[config.mk]
export PLATFORM = asap7
export DESIGN_NAME = rptr_empty_sync_flat
export DESIGN_NICKNAME = d
export VERILOG_FILES = /design/src/rtl/rptr_empty_sync_if.sv /design/src/rtl/rptr_empty_sync.sv /design/src/flat_wrapper.sv
export SDC_FILE = /design/constraint.sdc
export NUM_CORES = 1
export LEC_CHECK = 0
export CORE_MARGIN = 3
export CORE_UTILIZATION = 35
export CORNER = WC
export DETAILED_ROUTE_END_ITERATION = 10
export DONT_BUFFER_PORTS = 1
export GPL_TIMING_DRIVEN = 0
export SETUP_SLACK_MARGIN = 20.0
export SLEW_MARGIN = 10
export SYNTH_ARGS = -nofsm -noshare
export SYNTH_HDL_FRONTEND = slang
export SYNTH_SLANG_ARGS = --single-unit
[constraint.sdc]
# times in ps, capacitances in fF
create_clock -name rclk -period 990 [get_ports rclk]
set_input_delay 99 -clock rclk [delete_from_list [all_inputs] [get_ports rclk]]
set_output_delay 99 -clock rclk [all_outputs]
set_load 10 [all_outputs]
[src/rtl/rptr_empty_sync_if.sv]
// Read-side handshake and status bundle for rptr_empty_sync.
// master drives the read request and the write-domain pointer; slave is the read controller.
interface rptr_empty_sync_if #(
    parameter int unsigned ADDRSIZE = 8
);
    logic                rinc;
    logic [ADDRSIZE:0]   wptr;
    logic                rclr_err;
    logic [ADDRSIZE:0]   rptr;
    logic [ADDRSIZE-1:0] raddr;
    logic                rempty;
    logic                raempty;
    logic [ADDRSIZE:0]   rlevel;
    logic                runderflow;

    modport master (
        output rinc, wptr, rclr_err,
        input  rptr, raddr, rempty, raempty, rlevel, runderflow
    );

    modport slave (
        input  rinc, wptr, rclr_err,
        output rptr, raddr, rempty, raempty, rlevel, runderflow
    );
endinterface

[src/rtl/rptr_empty_sync.sv]
// Async-FIFO read-pointer / empty-flag controller with write-pointer synchroniser.
// Define RPTR_EMPTY_SYNC_AEMPTY_EN to enable the AEMPTY_THRESH almost-empty comparator.
module rptr_empty_sync #(
    parameter int unsigned ADDRSIZE      = 8,
    parameter int unsigned SYNC_STAGES   = 2,
    parameter int unsigned AEMPTY_THRESH = 4
) (
    input logic               rclk,
    input logic               rrst_n,
    rptr_empty_sync_if.slave  bus
);
    if (SYNC_STAGES < 2 || SYNC_STAGES > 4) begin : g_bad_sync_stages
        $error("rptr_empty_sync: SYNC_STAGES must be 2..4");
    end
    if (AEMPTY_THRESH > (1 << ADDRSIZE)) begin : g_bad_aempty_thresh
        $error("rptr_empty_sync: AEMPTY_THRESH must not exceed the FIFO depth");
    end

    logic [ADDRSIZE:0]   wq [SYNC_STAGES];
    logic [ADDRSIZE:0]   wq_gray;
    logic [ADDRSIZE:0]   wq_bin;
    logic [ADDRSIZE:0]   rbin;
    logic [ADDRSIZE:0]   rbnext;
    logic [ADDRSIZE:0]   rgnext;
    logic [ADDRSIZE:0]   rdiff;
    logic                rd_ok;
    logic                rd_err;
    logic [ADDRSIZE:0]   rptr_q;
    logic [ADDRSIZE-1:0] raddr_q;
    logic [ADDRSIZE:0]   rlevel_q;
    logic                rempty_q;
    logic                raempty_q;
    logic                runderflow_q;

    always_ff @(posedge rclk or negedge rrst_n) begin
        if (!rrst_n) begin
            for (int unsigned i = 0; i < SYNC_STAGES; i++) begin
                wq[i] <= '0;
            end
        end else begin
            wq[0] <= bus.wptr;
            for (int unsigned i = 1; i < SYNC_STAGES; i++) begin
                wq[i] <= wq[i-1];
            end
        end
    end

    assign wq_gray = wq[SYNC_STAGES-1];

    // Each binary bit is the XOR of all Gray bits at and above it.
    always_comb begin
        wq_bin = '0;
        for (int unsigned i = 0; i <= ADDRSIZE; i++) begin
            wq_bin[i] = ^(wq_gray >> i);
        end
    end

    assign rd_ok  = bus.rinc & ~rempty_q;
    assign rd_err = bus.rinc & rempty_q;
    assign rbnext = rbin + (ADDRSIZE+1)'(rd_ok);
    assign rgnext = (rbnext >> 1) ^ rbnext;
    assign rdiff  = wq_bin - rbnext;

    always_ff @(posedge rclk or negedge rrst_n) begin
        if (!rrst_n) begin
            rbin     <= '0;
            rptr_q   <= '0;
            raddr_q  <= '0;
            rlevel_q <= '0;
            rempty_q <= 1'b1;
        end else begin
            rbin     <= rbnext;
            rptr_q   <= rgnext;
            raddr_q  <= rbnext[ADDRSIZE-1:0];
            rlevel_q <= rdiff;
            rempty_q <= (rgnext == wq_gray);
        end
    end

`ifdef RPTR_EMPTY_SYNC_AEMPTY_EN
    always_ff @(posedge rclk or negedge rrst_n) begin
        if (!rrst_n) begin
            raempty_q <= 1'b1;
        end else begin
            raempty_q <= (rdiff <= (ADDRSIZE+1)'(AEMPTY_THRESH));
        end
    end
`else
    always_ff @(posedge rclk or negedge rrst_n) begin
        if (!rrst_n) begin
            raempty_q <= 1'b1;
        end else begin
            raempty_q <= (rgnext == wq_gray);
        end
    end
`endif

    // A new underflow wins over a clear in the same cycle.
    always_ff @(posedge rclk or negedge rrst_n) begin
        if (!rrst_n) begin
            runderflow_q <= 1'b0;
        end else if (rd_err) begin
            runderflow_q <= 1'b1;
        end else if (bus.rclr_err) begin
            runderflow_q <= 1'b0;
        end
    end

    assign bus.rptr       = rptr_q;
    assign bus.raddr      = raddr_q;
    assign bus.rlevel     = rlevel_q;
    assign bus.rempty     = rempty_q;
    assign bus.raempty    = raempty_q;
    assign bus.runderflow = runderflow_q;
endmodule

[src/flat_wrapper.sv]
// flat-port wrapper written by rule: the top's interface ports become plain ports
module rptr_empty_sync_flat 
#(
    parameter int unsigned ADDRSIZE      = 8,
    parameter int unsigned SYNC_STAGES   = 2,
    parameter int unsigned AEMPTY_THRESH = 4
)
  (rclk, rrst_n, bus_rinc, bus_wptr, bus_rclr_err, bus_rptr, bus_raddr, bus_rempty, bus_raempty, bus_rlevel, bus_runderflow);
  rptr_empty_sync_if #(.ADDRSIZE(ADDRSIZE)) bus_i ();
  input logic rclk;
  input logic rrst_n;
  input wire logic [$bits(bus_i.rinc)-1:0] bus_rinc;
  input wire logic [$bits(bus_i.wptr)-1:0] bus_wptr;
  input wire logic [$bits(bus_i.rclr_err)-1:0] bus_rclr_err;
  output wire logic [$bits(bus_i.rptr)-1:0] bus_rptr;
  output wire logic [$bits(bus_i.raddr)-1:0] bus_raddr;
  output wire logic [$bits(bus_i.rempty)-1:0] bus_rempty;
  output wire logic [$bits(bus_i.raempty)-1:0] bus_raempty;
  output wire logic [$bits(bus_i.rlevel)-1:0] bus_rlevel;
  output wire logic [$bits(bus_i.runderflow)-1:0] bus_runderflow;
  assign bus_i.rinc = bus_rinc;
  assign bus_i.wptr = bus_wptr;
  assign bus_i.rclr_err = bus_rclr_err;
  assign bus_rptr = bus_i.rptr;
  assign bus_raddr = bus_i.raddr;
  assign bus_rempty = bus_i.rempty;
  assign bus_raempty = bus_i.raempty;
  assign bus_rlevel = bus_i.rlevel;
  assign bus_runderflow = bus_i.runderflow;
  rptr_empty_sync #(.ADDRSIZE(ADDRSIZE), .SYNC_STAGES(SYNC_STAGES), .AEMPTY_THRESH(AEMPTY_THRESH)) u_core (.rclk(rclk), .rrst_n(rrst_n), .bus(bus_i));
endmodule
After elaboration in Yosys (flattened, before gate mapping)
Cells that the tools add are included.
{"block": "totals", "regBits": 55, "input_bits": 13, "out_inout_bits": 29}
{"block": "classes", "n_reduce_logical": 10, "eq_ne": 1, "muxes": 2, "bitwise": 4, "n_addsub": 2}
{"operator": "9-bit parity", "count": 9}
{"operator": "9-bit by 1-bit adder with 9-bit output", "count": 1}
{"operator": "9-bit equality test", "count": 1}
{"operator": "9-bit subtractor", "count": 1}
{"operator": "8-bit by 9-bit XOR with 9-bit output", "count": 1}
{"operator": "1-bit bitwise AND", "count": 2}
{"operator": "1-bit 2-to-1 mux", "count": 2}
{"operator": "2-bit nonzero test", "count": 1}
{"operator": "1-bit NOT", "count": 1}

Logic depth before layout (Yosys ltp)
{"block": "logic_depth", "word_depth": 5, "depth_mapped": 12}

Worst setup path before layout
No wires, ideal clock.
{"block": "synth_timing", "path_kind": "register to register", "startpoint": "register u_core.wq (netlist bit u_core.wq_gray[8])", "endpoint": "register u_core.rlevel_q[6], in the netlist u_core.bus.rlevel[6]", "path_stages_with_launch": 13, "required_ps": 955.8, "arrival_time_ps": 660.7, "slack_ps": 295.1, "path_buffers": 0, "cell_sequence": "DFFASRHQNx1 -> XOR2x1 -> XNOR2x2 -> XNOR2x2 -> XNOR2x2 -> AND2x2 -> FAx1 -> OR3x1 -> MAJx2 -> OAI21x1 -> AOI21x1 -> OR3x1 -> XOR2x2"}
{"block": "synth_via", "elab_chain_cells": 2}
{"item": "start: declaration", "line_no": "rptr_empty_sync.sv:19", "text": "logic [ADDRSIZE:0] wq [SYNC_STAGES];"}
{"item": "start signal: indexed assignment", "line_no": "rptr_empty_sync.sv:43", "text": "wq[i] <= wq[i-1];"}
{"item": "9-bit parity", "line_no": "rptr_empty_sync.sv:54", "text": "wq_bin[i] = ^(wq_gray >> i);"}
{"item": "9-bit subtractor (*)", "line_no": "rptr_empty_sync.sv:62", "text": "assign rdiff = wq_bin - rbnext;"}
{"item": "net u_core.rdiff[6]", "line_no": "rptr_empty_sync.sv:25", "text": "logic [ADDRSIZE:0] rdiff;"}
{"item": "end signal: assignment", "line_no": "rptr_empty_sync.sv:75", "text": "rlevel_q <= rdiff;"}
{"item": "end: declaration", "line_no": "rptr_empty_sync.sv:30", "text": "logic [ADDRSIZE:0] rlevel_q;"}
The timed path passes the listed nets; every way through them passes the cells marked *.
A chain may end at the register's enable or synchronous reset.

Worst setup path in the final report
Same ends and word-level chain as after synthesis.

==> impl_metrics.tcl <==
set metrics [dict create \
    status "complete, no violations" \
    cts_tree "done" \
    timing.fmax_mhz 1340 \
    period_minus_slack_ps 744 \
    overflow 0 \
    drc_errors 0 \
    synth_top_area_share_pct 47.0 \
    ys_top_cells_by_area "DFFASRHQNx1 47%, XNOR2x2 14%, INVx1 5.2%" \
    drv_cap 0 \
    synth_top_cell_by_area "DFFASRHQNx1" \
    crit_top_cell "XNOR2x2" \
    layout-drive-gt1-share_pct 37.5 \
    place_inst 345 \
    crit_buf_inv 0 \
    cts_sinks 46 \
    syn_avg_cell_area_um2 0.164 \
    peakVddDrop_mv 1.78 \
    critPathCaptureType "flop" \
    reg2reg_to "u_core.bus.rlevel[6]" \
    worstPathArrival_ps 804 \
    fillers 505 \
    diodes 0 \
    die_w_um 16.3 \
    hp-class "in -> reg" \
    synthToLayoutAreaGrowth_pct 17.1 \
    syn_area_um2 37.1 \
    grt_max_degree 47 \
    clk_latency_ps 85 \
    hp-start "bus_rinc" \
    path_cells "XOR2x1 -> XNOR2x2 -> XNOR2x2 -> XNOR2x2 -> AND2x2 -> FAx1 -> OR3x1 -> MAJx2 -> OAI21x1 -> AOI21x1 -> OR3x1 -> XOR2x2" \
    place.gp.congestion 0.545 \
    io_buffers 0 \
    r2r_start "u_core.wq_gray[8]" \
    netlist_instances 226 \
    final_cells 373 \
    slowest_stage "DFFASRHQNx1" \
    grtUsageTotal_pct 3.06 \
    hold_end "u_core.bus.runderflow" \
    crit_start "u_core.wq_gray[8]" \
    criticalPathCategory "reg -> reg" \
    antenna_violating_nets_post_route 0 \
    dr.pass1.iters 2 \
    dieHeight_um 16.3 \
    crit_path_max_fanout 10 \
    ff2ff_path_depth 12 \
    drv_slew 0 \
    slew_headroom_pct 35.2 \
    synth_seq_cells 46 \
    initial_utilization_pct 36.2 \
    cts.reportedPaths.clkPinSlew_ps 62 \
    root_buffer "BUFx2" \
    ys_warn_count 1 \
    finalNetCount 312 \
    via_per_inst 5.46 \
    utilization_pct 42.4 \
    ys_types 36 \
    routed_wl_um 659 \
    powerDensity_mw_per_mm2 6080 \
    ioPinCount 42 \
    grt_pass1_wl_um 1010 \
    grt_pass1_vias 1885 \
    final_cell_mix "46 x DFFASRHQNx1, 46 x TIEHIx1, 44 x INVx1" \
    num_rows 37 \
    setup_violations 0 \
    htreeDepth 2 \
    tightest_slew_ps 207 \
    die_area_um2 265 \
    numCtsBuffers 5 \
    cts.path.max_buffers 2 \
    drt-initial-drc-count 30 \
    p_leak_nw 347 \
    finalSetupTns_ps 0 \
    dpl.hpwl_um 541 \
    rsz0062_at_grt "false" \
    required_ps 1049 \
    avgRoutedWirePerCell_um 1.77 \
    crit_family "XOR/XNOR gates" \
    seq_area_frac_synth_pct 47.0 \
    finClkSkew_ps 10.3 \
    critPathMaxStageDelay_ps 132 \
    hold_viol 0 \
    core_area_um2 102 \
    cp-start-kind "flop" \
    hold_ws_ps 9.96 \
    min_period_over_period_pct 75.2 \
    worstHoldPathCells 1 \
    r2r_setup_slack_ps 246 \
    dr_total_vias 2037 \
]
kinds of logic after synthesis:
family                   share of synthesized area, %
other                                           0.118
buffers and inverters                            7.00
flip-flops                                       47.0
adder cells (fa/ha/maj)                          1.26
XOR/XNOR                                         21.9
AO/OA/AOI/OAI                                    9.71
AND/OR/NAND/NOR                                  12.9
state kept, by name, summed over array words and instances, names as in the netlist:
name                   cells
u_core.bus.rlevel          9
u_core.rbin                9
u_core.wq                  9
u_core.wq_gray             9
u_core.bus.rptr            8
u_core.bus.rempty          1
u_core.bus.runderflow      1
power by group:
part / switching (mW) / internal, mW
Combinational: 0.105 / 0.0700
Clock: 0.0134 / 0.00745
Sequential: 0.00676 / 0.0605
worst register-to-register path: stages (launching register included):
cell and delay, ps:
DFFASRHQNx1 132, XOR2x1 54, XNOR2x2 76, XNOR2x2 84, XNOR2x2 54, AND2x2 34
FAx1 38, OR3x1 57, MAJx2 45, OAI21x1 19, AOI21x1 27, OR3x1 49
XOR2x2 51
stage by stage:
step / area, µm² / total power [mW] / worst slack, ps
after floorplan: 39.0 / 0.231 / 295
after global placement: 41.2 / 0.243 / 255
after detailed placement: 41.2 / 0.245 / 253
after CTS: 43.3 / 0.267 / 241
after global routing: 43.4 / 0.275 / 221
final: 43.4 / 0.264 / 246
final cells by class:
type                    instances  area (µm²)  share of cell area (%)
repair buffers                 20        1.53                    3.53
inverters                      48        2.20                    5.07
clock inverters                 2       0.146                   0.336
plain buffers                   4       0.394                   0.907
clock buffers                   6       0.539                    1.24
flip-flops and latches         46        17.4                    40.2
well taps                      74        2.16                    4.97
tie cells                      46        2.01                    4.63
multi-input cells             127        17.0                    39.2
cells in the mapped netlist (all sizes together):
library cell,count
INV,48
DFFASRHQN,46
XNOR2,37
XOR2,13
OA21,12
AND2,9
NOR2,9
NAND2,6
OR3,6
AND5,4
AO21,4
BUF,4
OR2,4
OR4,4
OA31,3
AO22,2
AOI211,2
MAJ,2
NOR3,2
OAI21,2
AO221,1
AO32,1
AOI21,1
FA,1
NAND3,1
OAI22,1
TIEHI,1
layer usage:
layer / GRT usage (%) / wire, µm / up-vias / part of all wire, %
M7: 0 / 0 / - / 0
M6: 0 / 0 / 0 / 0
M5: 1.50 / 44 / 0 / 6.7
M4: 1.51 / 59 / 28 / 9.0
M3: 6.27 / 323 / 76 / 49
M2: 5.66 / 232 / 1154 / 35
M1: - / - / 779 / -
worst max-delay path by stage:
stage / to / cells after the start
2_1_floorplan: u_core.bus.rlevel[6] / 12
3_3_place_gp: u_core.bus.rlevel[6] / 12
3_5_place_dp: u_core.bus.rlevel[6] / 12
4_1_cts: u_core.bus.rlevel[6] / 12
5_1_grt: u_core.bus.rlevel[6] / 12
6_report: u_core.bus.rlevel[6] / 12
repair_timing:
item                                   in CTS  in global routing
endpoints found under the hold margin      55                  1
setup buffers                               0                  0
hold buffers                               19                  1
setup endpoints to repair                   0                  0
No activity file was read; power rests on OpenSTA's default activity.
